==> config.mk <==
export PLATFORM = asap7
export DESIGN_NAME = ls161_timer_ctrl
export DESIGN_NICKNAME = d
export VERILOG_FILES = /design/src/rtl/ls161_timer_ctrl.sv
export SDC_FILE = /design/constraint.sdc
export NUM_CORES = 1
export LEC_CHECK = 0
export BUFFER_PORTS_ARGS = -buffer_cell BUFx4_ASAP7_75t_R
export CAP_MARGIN = 5
export CORE_UTILIZATION = 45
export CORNER = BC
export CTS_CLUSTER_SIZE = 20
export DETAILED_ROUTE_END_ITERATION = 16
export PLACE_DENSITY_LB_ADDON = 0.3
export SKIP_CTS_REPAIR_TIMING = 1
export SLEW_MARGIN = 20
export SYNTH_ARGS = -nofsm -noshare
export SYNTH_HDL_FRONTEND = slang
export SYNTH_SLANG_ARGS = --single-unit
==> constraint.sdc <==
# times in ps, capacitances in fF
create_clock -name clk_i -period 240 [get_ports clk_i]
set_input_delay 48 -clock clk_i [delete_from_list [all_inputs] [get_ports clk_i]]
set_output_delay 48 -clock clk_i [all_outputs]
set_load 3 [all_outputs]
==> src/rtl/ls161_timer_ctrl.sv <==
// rtl/ls161_timer_ctrl.sv - sequencer for a cascaded LS161-style counter chain timer
//
// Purpose:
//   Drives sync clear, parallel load, ENP and ENT of a chain of WIDTH/4
//   4-bit synchronous counter slices. It watches the chain's top-slice RCO
//   so the chain acts as a one-shot or periodic programmable timer.
//   All outputs are registered Moore outputs, updated on the same edge as the state.
//
// Ports:
//   clk_i            clock, rising edge
//   clr_ni           asynchronous active-low reset
//   start_i          begin timing (sampled only in IDLE)
//   stop_i           abort from any state; wins over start_i
//   hold_i           pause counting (drops chain_enp_o only)
//   mode_periodic_i  1 = reload and repeat on terminal count, 0 = one-shot
//   preset_i         load value, latched at start
//   max_periods_i    periodic repeat limit, latched at start, 0 = unlimited
//   tc_i             chain RCO from the top slice
//   chain_d_o        parallel data to the chain (latched preset)
//   chain_load_n_o   chain LOAD_n
//   chain_clr_n_o    chain synchronous clear, active low
//   chain_enp_o      chain ENP
//   chain_ent_o      chain ENT
//   busy_o           high in LOAD and RUN
//   tick_o           one-cycle pulse per terminal count
//   done_o           one-cycle pulse at normal completion
//   period_cnt_o     ticks since last start, saturating at 255

module ls161_timer_ctrl #(
  parameter int WIDTH = 8
) (
  input  logic             clk_i,
  input  logic             clr_ni,
  input  logic             start_i,
  input  logic             stop_i,
  input  logic             hold_i,
  input  logic             mode_periodic_i,
  input  logic [WIDTH-1:0] preset_i,
  input  logic [7:0]       max_periods_i,
  input  logic             tc_i,
  output logic [WIDTH-1:0] chain_d_o,
  output logic             chain_load_n_o,
  output logic             chain_clr_n_o,
  output logic             chain_enp_o,
  output logic             chain_ent_o,
  output logic             busy_o,
  output logic             tick_o,
  output logic             done_o,
  output logic [7:0]       period_cnt_o
);

  typedef enum logic [1:0] {
    S_CLEAR = 2'd0,
    S_IDLE  = 2'd1,
    S_LOAD  = 2'd2,
    S_RUN   = 2'd3
  } state_e;

  state_e           state_q;
  logic [WIDTH-1:0] chain_d_q;
  logic             load_n_q;
  logic             clr_n_q;
  logic             enp_q;
  logic             ent_q;
  logic             busy_q;
  logic             tick_q;
  logic             done_q;
  logic [7:0]       period_cnt_q;
  logic [7:0]       max_periods_q;
  logic             periodic_q;

  // Unsaturated increment kept 9 bits wide so the repeat-limit compare
  // never wraps when period_cnt is already at 255.
  logic [8:0] cnt_plus1_d;
  logic [7:0] cnt_sat_d;
  logic       reload_d;

  assign cnt_plus1_d = {1'b0, period_cnt_q} + 9'd1;
  assign cnt_sat_d   = cnt_plus1_d[8] ? 8'hFF : cnt_plus1_d[7:0];
  assign reload_d    = periodic_q &&
                       ((max_periods_q == 8'd0) || (cnt_plus1_d < {1'b0, max_periods_q}));

  always_ff @(posedge clk_i or negedge clr_ni) begin
    if (!clr_ni) begin
      state_q       <= S_CLEAR;
      chain_d_q     <= '0;
      load_n_q      <= 1'b1;
      clr_n_q       <= 1'b0;
      enp_q         <= 1'b0;
      ent_q         <= 1'b0;
      busy_q        <= 1'b0;
      tick_q        <= 1'b0;
      done_q        <= 1'b0;
      period_cnt_q  <= 8'd0;
      max_periods_q <= 8'd0;
      periodic_q    <= 1'b0;
    end else begin
      // Pulses default low; only the RUN terminal-count branch raises them.
      tick_q <= 1'b0;
      done_q <= 1'b0;

      if (stop_i) begin
        // Abort: clear the chain for as long as stop is held; period_cnt is kept.
        state_q  <= S_CLEAR;
        clr_n_q  <= 1'b0;
        load_n_q <= 1'b1;
        enp_q    <= 1'b0;
        ent_q    <= 1'b0;
        busy_q   <= 1'b0;
      end else begin
        case (state_q)
          S_CLEAR: begin
            state_q  <= S_IDLE;
            clr_n_q  <= 1'b1;
            load_n_q <= 1'b1;
            enp_q    <= 1'b0;
            ent_q    <= 1'b0;
            busy_q   <= 1'b0;
          end

          S_IDLE: begin
            clr_n_q  <= 1'b1;
            load_n_q <= 1'b1;
            enp_q    <= 1'b0;
            ent_q    <= 1'b0;
            busy_q   <= 1'b0;
            if (start_i) begin
              state_q       <= S_LOAD;
              load_n_q      <= 1'b0;
              busy_q        <= 1'b1;
              chain_d_q     <= preset_i;
              max_periods_q <= max_periods_i;
              periodic_q    <= mode_periodic_i;
              period_cnt_q  <= 8'd0;
            end
          end

          S_LOAD: begin
            // The chain takes chain_d on this edge; counting starts from the next.
            state_q  <= S_RUN;
            clr_n_q  <= 1'b1;
            load_n_q <= 1'b1;
            ent_q    <= 1'b1;
            enp_q    <= ~hold_i;
            busy_q   <= 1'b1;
          end

          S_RUN: begin
            clr_n_q  <= 1'b1;
            load_n_q <= 1'b1;
            ent_q    <= 1'b1;
            enp_q    <= ~hold_i;
            busy_q   <= 1'b1;
            // RCO is only honoured while the chain is actually counting.
            if (tc_i && !hold_i) begin
              tick_q       <= 1'b1;
              period_cnt_q <= cnt_sat_d;
              enp_q        <= 1'b0;
              ent_q        <= 1'b0;
              if (reload_d) begin
                state_q  <= S_LOAD;
                load_n_q <= 1'b0;
              end else begin
                state_q <= S_IDLE;
                done_q  <= 1'b1;
                busy_q  <= 1'b0;
              end
            end
          end

          default: begin
            state_q  <= S_CLEAR;
            clr_n_q  <= 1'b0;
            load_n_q <= 1'b1;
            enp_q    <= 1'b0;
            ent_q    <= 1'b0;
            busy_q   <= 1'b0;
          end
        endcase
      end
    end
  end

  assign chain_d_o      = chain_d_q;
  assign chain_load_n_o = load_n_q;
  assign chain_clr_n_o  = clr_n_q;
  assign chain_enp_o    = enp_q;
  assign chain_ent_o    = ent_q;
  assign busy_o         = busy_q;
  assign tick_o         = tick_q;
  assign done_o         = done_q;
  assign period_cnt_o   = period_cnt_q;

endmodule

==> results of run 1 <==
## path summary, 6_finish.rpt
kind                                 start        endpoint  slack (ps)  cells past startpoint
max                        period_cnt_o[3]          done_o           9                      6
min                                 clr_ni    chain_d_o[5]          18                      1
max reg2reg                period_cnt_o[3]          done_o           9                      6
min reg2reg                   chain_d_o[5]    chain_d_o[5]          49                      2
max in group asynchronous           clr_ni  chain_load_n_o         185                      1
min in group clk_i                  stop_i   chain_clr_n_o          25                      2
## stage by stage
step           total power (uW)  hold slack, ps
4_1_cts                     845            18.5
6_report                    841            17.7
3_5_place_dp                693            48.0
3_3_place_gp                689            47.8
2_1_floorplan               596            22.2
5_1_grt                     871            15.1
## cells in the final DEF, fill, tap and decap left out, types with 3 or more instances in the layout
cell type	count
NOR2x1	9
OR3x1	11
BUFx4	45
INVx1	35
AO21x1	21
OA31x2	3
OR2x2	4
AND2x2	16
OAI21x1	5
BUFx2	5
DFFASRHQNx1	34
BUFx3	10
XNOR2x2	3
OA21x2	4
AND3x1	8
NAND2x1	6
AOI21x1	4
TIEHIx1	34
BUFx8	3
OA211x2	6
AOI211x1	4
AO221x1	3
## cell type report
type,count,area [um^2]
Fill cell,345,25.4
Multi-Input combinational cell,126,13.6
Sequential cell,34,12.9
Timing Repair Buffer,55,5.47
Tap cell,58,1.69
Inverter,35,1.53
Tie cell,34,1.49
Clock buffer,8,0.889
## logic make-up after synthesis
| logic type | Yosys count | synth area share |
|---|---|---|
| flip-flops | 34 | 0.439 |
| AO/OA/AOI/OAI | 60 | 0.248 |
| buffers and inverters | 48 | 0.0953 |
| AND/OR/NAND/NOR | 62 | 0.195 |
| other | 1 | 0.00149 |
| XOR/XNOR | 4 | 0.0218 |
## critical path: stages (launching register included)
cell	delay, ps
DFFASRHQNx1	45
OR5x1	50
OA211x2	38
OR3x1	24
AND2x2	16
AOI22x1	19
AO32x1	24
## layer usage
layer / up-vias / GRT usage
M2: 1145 / 0.149
M1: 832 / -
M7: - / 0
M3: 116 / 0.126
M6: 0 / 0
M5: 0 / 0.0287
M4: 25 / 0.0353
## power breakdown
| part | internal, uW | total, uW | leakage, uW | switching, uW |
|---|---|---|---|---|
| Sequential | 260 | 313 | 0.00371 | 52.9 |
| Clock | 83.9 | 153 | 0.000674 | 69.4 |
| Combinational | 194 | 375 | 0.0146 | 180 |
## registers in the layout, indices dropped and copies added, names as in the netlist
name,flops
tick_o,1
chain_ent_o,1
chain_load_n_o,1
chain_enp_o,1
chain_d_o,8
periodic_q,1
done_o,1
state_q,2
busy_o,1
period_cnt_o,8
max_periods_q,8
chain_clr_n_o,1
==> impl_metrics.ini, run 1 <==
[outcome]
status = finished clean

[critical_path]
end_kind = register
worst_setup_path_start_kind = register
worstSetupPathType = reg -> reg
cp_max_fo = 6
cp.arrival_ps = 255
required_ps = 264

[floorplanning]
core.rowCount = 29
start_util = 0.466
die_h_um = 10.1
core_um2 = 63.0
die_w_um = 10.1
die_area_um2 = 102
ios = 46

[power]
irDropWorstVdd_mv = 4.67
leakage_uw = 0.0190
pwr_density_cell_nw_per_um2 = 22400

[clock_tree]
cts_buffer_depth = 2
numCtsBuffers = 5
clkTransAtPathRegs_ps = 23
cts_root_buffer = BUFx2
tritoncts = done
cts.htree.levels = 2
worstSkewPairLatency_ps = 38
cts_sinks = 34

[final_layout]
finalNonFillerCells = 350
drive_gt1_frac = 0.356
final_util = 0.597
num_antenna_cells = 0
nNetsFinal = 314
area_delta_synth_final_pct = 28.0
stdcell_area_um2 = 37.6

[global_routing]
grt_max_degree = 35
grt_pass1_vias = 2065
grtUsageTotal = 0.0685
grt-ovfl-total = 0
grt_pass1_wl_um = 893

[placed_design]
post-place-ws_ps = 15.8
dp_hpwl_um = 420
placed_area_um2 = 36.7
place.gp.congestion = 0.549
dpl.cell_count = 342
port_buffers = 45

[timing]
fin_skew_ps = 3.40
max_freq_ghz = 4.33
fin_tns_setup_ps = 0
fin_crit_ps = 231
fin_crit_sh = 0.962
tightest_slew_ps = 63.7
slew_viol_final = 0
fin_ws_ps = 9.18
final-setup-viol-count = 0
rsz0062_at_grt = no
final_hold_viol_count = 0
relSlewSlack = 0.801

[logic_synthesis]
ys_top_cells_by_area = DFFASRHQNx1 (44%), AO21x1 (6.3%), INVx1 (5.2%)
yosysTopAreaCell = DFFASRHQNx1
synth.most_common_cell = INVx1
netlist_area_um2 = 29.4
ys.flop_type = DFFASRHQNx1
async_flop_share = 1.00
synthDistinctLibCells = 36
synth-seq-area-share = 0.439
yosysWarnings = 1
syn_area_per_cell_um2 = 0.141
synth_common_cells = INVx1 (35), DFFASRHQNx1 (34), AO21x1 (21)
yosysTopAreaCellShare = 0.439
synthCells = 209
ys_ff_latch = 34

[detailed_routing]
routedWlPerCell_um = 1.52
routed_wl_um = 533
wl_m2_um = 204
drtPass1Iterations = 4
drc_errors = 0
drtIter0Drc = 33
m4WireLength_um = 56
top_layer = M5
ant_nets = 0
wl_m3_um = 246
vias_per_cell = 6.05
vias = 2118

[job]
cap_viol_max_count = 0

[hold_path]
hold_class = in -> async
Note: power is estimated with default switching activity, not from simulation.
==> run 2, diff against run 1 <==
--- a/config.mk
+++ b/config.mk
@@ -12,5 +12,5 @@
 export CTS_CLUSTER_SIZE = 20
 export DETAILED_ROUTE_END_ITERATION = 16
-export PLACE_DENSITY_LB_ADDON = 0.3
+export PLACE_DENSITY = 0.69
 export SKIP_CTS_REPAIR_TIMING = 1
 export SLEW_MARGIN = 20
==> constraint.sdc (replaced) <==
# times in ps, capacitances in fF
create_clock -name clk_i -period 240 [get_ports clk_i]
set_input_delay 36 -clock clk_i [delete_from_list [all_inputs] [get_ports clk_i]]
set_output_delay 36 -clock clk_i [all_outputs]
set_load 3 [all_outputs]
==> run 2 against run 1 <==
Clock skew up 0.76 ps. Design area unchanged. Wire length shrank 0.38%. Utilization unchanged. Setup slack improved by 1.2 ps. Total power grew 0.33%. Sequential share of layout area did not move. Fmax is 0.52% higher. Count of clock-buffer cells in the layout unchanged.
==> impl_metrics.ini, run 2 (synthesis results as in run 1) <==
[global_routing]
grt_max_degree = 35
grt_pass1_wl_um = 886
grtUsageTotal = 0.0687
grt-ovfl-total = 0
grt_pass1_vias = 1956

[timing]
final-setup-viol-count = 0
fin_skew_ps = 4.16
max_freq_ghz = 4.35
slew_viol_final = 0
rsz0062_at_grt = no
fin_crit_sh = 0.957
final_hold_viol_count = 0
fin_tns_setup_ps = 0
relSlewSlack = 0.707
tightest_slew_ps = 93.8
fin_crit_ps = 230

[clock_tree]
cts.htree.levels = 2
worstSkewPairLatency_ps = 39
cts_buffer_depth = 2
tritoncts = done
clkTransAtPathRegs_ps = 24
cts_root_buffer = BUFx2
cts_sinks = 34
numCtsBuffers = 5

[power]
p_clk_frac = 0.184
pwr-share-seq = 0.372
switching_share = 0.362
leakage_uw = 0.0190
irDropWorstVdd_mv = 4.06
combPwrFrac = 0.443
internal-power_uw = 539
p_switching_uw = 305
pwr_density_cell_nw_per_um2 = 22400

[floorplanning]
die_w_um = 10.1
core.rowCount = 29
core_um2 = 63.0
ios = 46
die_h_um = 10.1
die_area_um2 = 102
start_util = 0.466

[placed_design]
port_buffers = 45
place.gp.congestion = 0.557
dpl.cell_count = 342
dp_hpwl_um = 417

[critical_path]
path_delay_family = simple AND/OR/NAND/NOR gates
path_depth = 6
cp.arrival_ps = 255
end_kind = register
worstSetupPathType = reg -> reg
worstPathBufferInverterCount = 0
cp_slowest_cell = OR5x1
max_stage_delay_ps = 50
cp_cell_sequence = OR5x1 -> OA211x2 -> OR3x1 -> AND2x2 -> AOI22x1 -> AO32x1
cp_max_fo = 6
reg2reg_depth = 6
worst_setup_path_start_kind = register
required_ps = 265

[job]
cap_viol_max_count = 0

[hold_path]
hold_class = in -> async

[final_layout]
area_delta_synth_final_pct = 28.0
finalNonFillerCells = 350
num_antenna_cells = 0
fill_cells = 366
final_cell_mix = BUFx4 (45), INVx1 (35), DFFASRHQNx1 (34), TIEHIx1 (34), AO21x1 (21)
drive_gt1_frac = 0.356
final_common_cell = BUFx4
multi_input_area_um2 = 13.6
nNetsFinal = 314
regArea_um2 = 12.9

[detailed_routing]
routedWlPerCell_um = 1.52
vias = 2108
drtPass1Iterations = 3
ant_nets = 0
vias_per_cell = 6.02
routed_wl_um = 531
drtIter0Drc = 41
drc_errors = 0

[outcome]
status = finished clean
-- run 2: cell counts in the layout (fill, tap and decap cells not counted) --
Identical to the previous run, type by type.
-- run 2: layout make-up --
type                    instances  area share
clock buffers                   8      0.0237
well taps                      58      0.0450
flip-flops and latches         34       0.343
repair buffers                 55       0.145
tie cells                      34      0.0396
inverters                      35      0.0407
multi-input cells             126       0.363
-- run 2: worst register-to-register path: stages, from the launching register on --
cell and delay (ps):
DFFASRHQNx1 45, OR5x1 50, OA211x2 39, OR3x1 23
AND2x2 16, AOI22x1 20, AO32x1 25
-- run 2: metal layers --
| layer | wire length, um | vias to the layer above | share of wire | GRT usage |
|---|---|---|---|---|
| M6 | 0 | 0 | 0 | 0 |
| M7 | 0 | - | 0 | 0 |
| M3 | 244 | 95 | 0.46 | 0.129 |
| M1 | - | 832 | - | - |
| M4 | 51 | 27 | 0.096 | 0.0333 |
| M5 | 23 | 0 | 0.043 | 0.0258 |
| M2 | 211 | 1154 | 0.40 | 0.150 |
-- run 2: path summary, 6_finish.rpt --
kind / endpoint / slack [ps] / start
min in group clk_i: chain_clr_n_o / 11 / stop_i
hold / removal: chain_d_o[6] / 5 / clr_ni
setup / recovery: done_o / 10 / period_cnt_o[3]
hold reg to reg: chain_d_o[2] / 48 / chain_d_o[2]
max in group asynchronous: chain_load_n_o / 199 / clr_ni
setup reg to reg: done_o / 10 / period_cnt_o[3]
-- run 2: stage by stage --
step	setup WS [ps]	power (uW)	util	area, um^2	hold slack [ps]
floorplan	11.0	596	-	30.8	10.2
global placement	15.3	692	0.583	36.7	47.5
detailed placement	14.7	695	0.583	36.7	47.8
CTS	11.6	847	0.597	37.6	6.19
global route	5.41	873	0.597	37.6	3.46
finish	10.4	844	0.597	37.6	5.16
-- run 2: power groups by stage --
stage          clock, uW  sequential (uW)  combinational, uW
4_1_cts              157              314                376
6_report             156              314                374
3_5_place_dp           0              320                375
3_3_place_gp           0              319                374
5_1_grt              165              318                390
2_1_floorplan          0              310                286
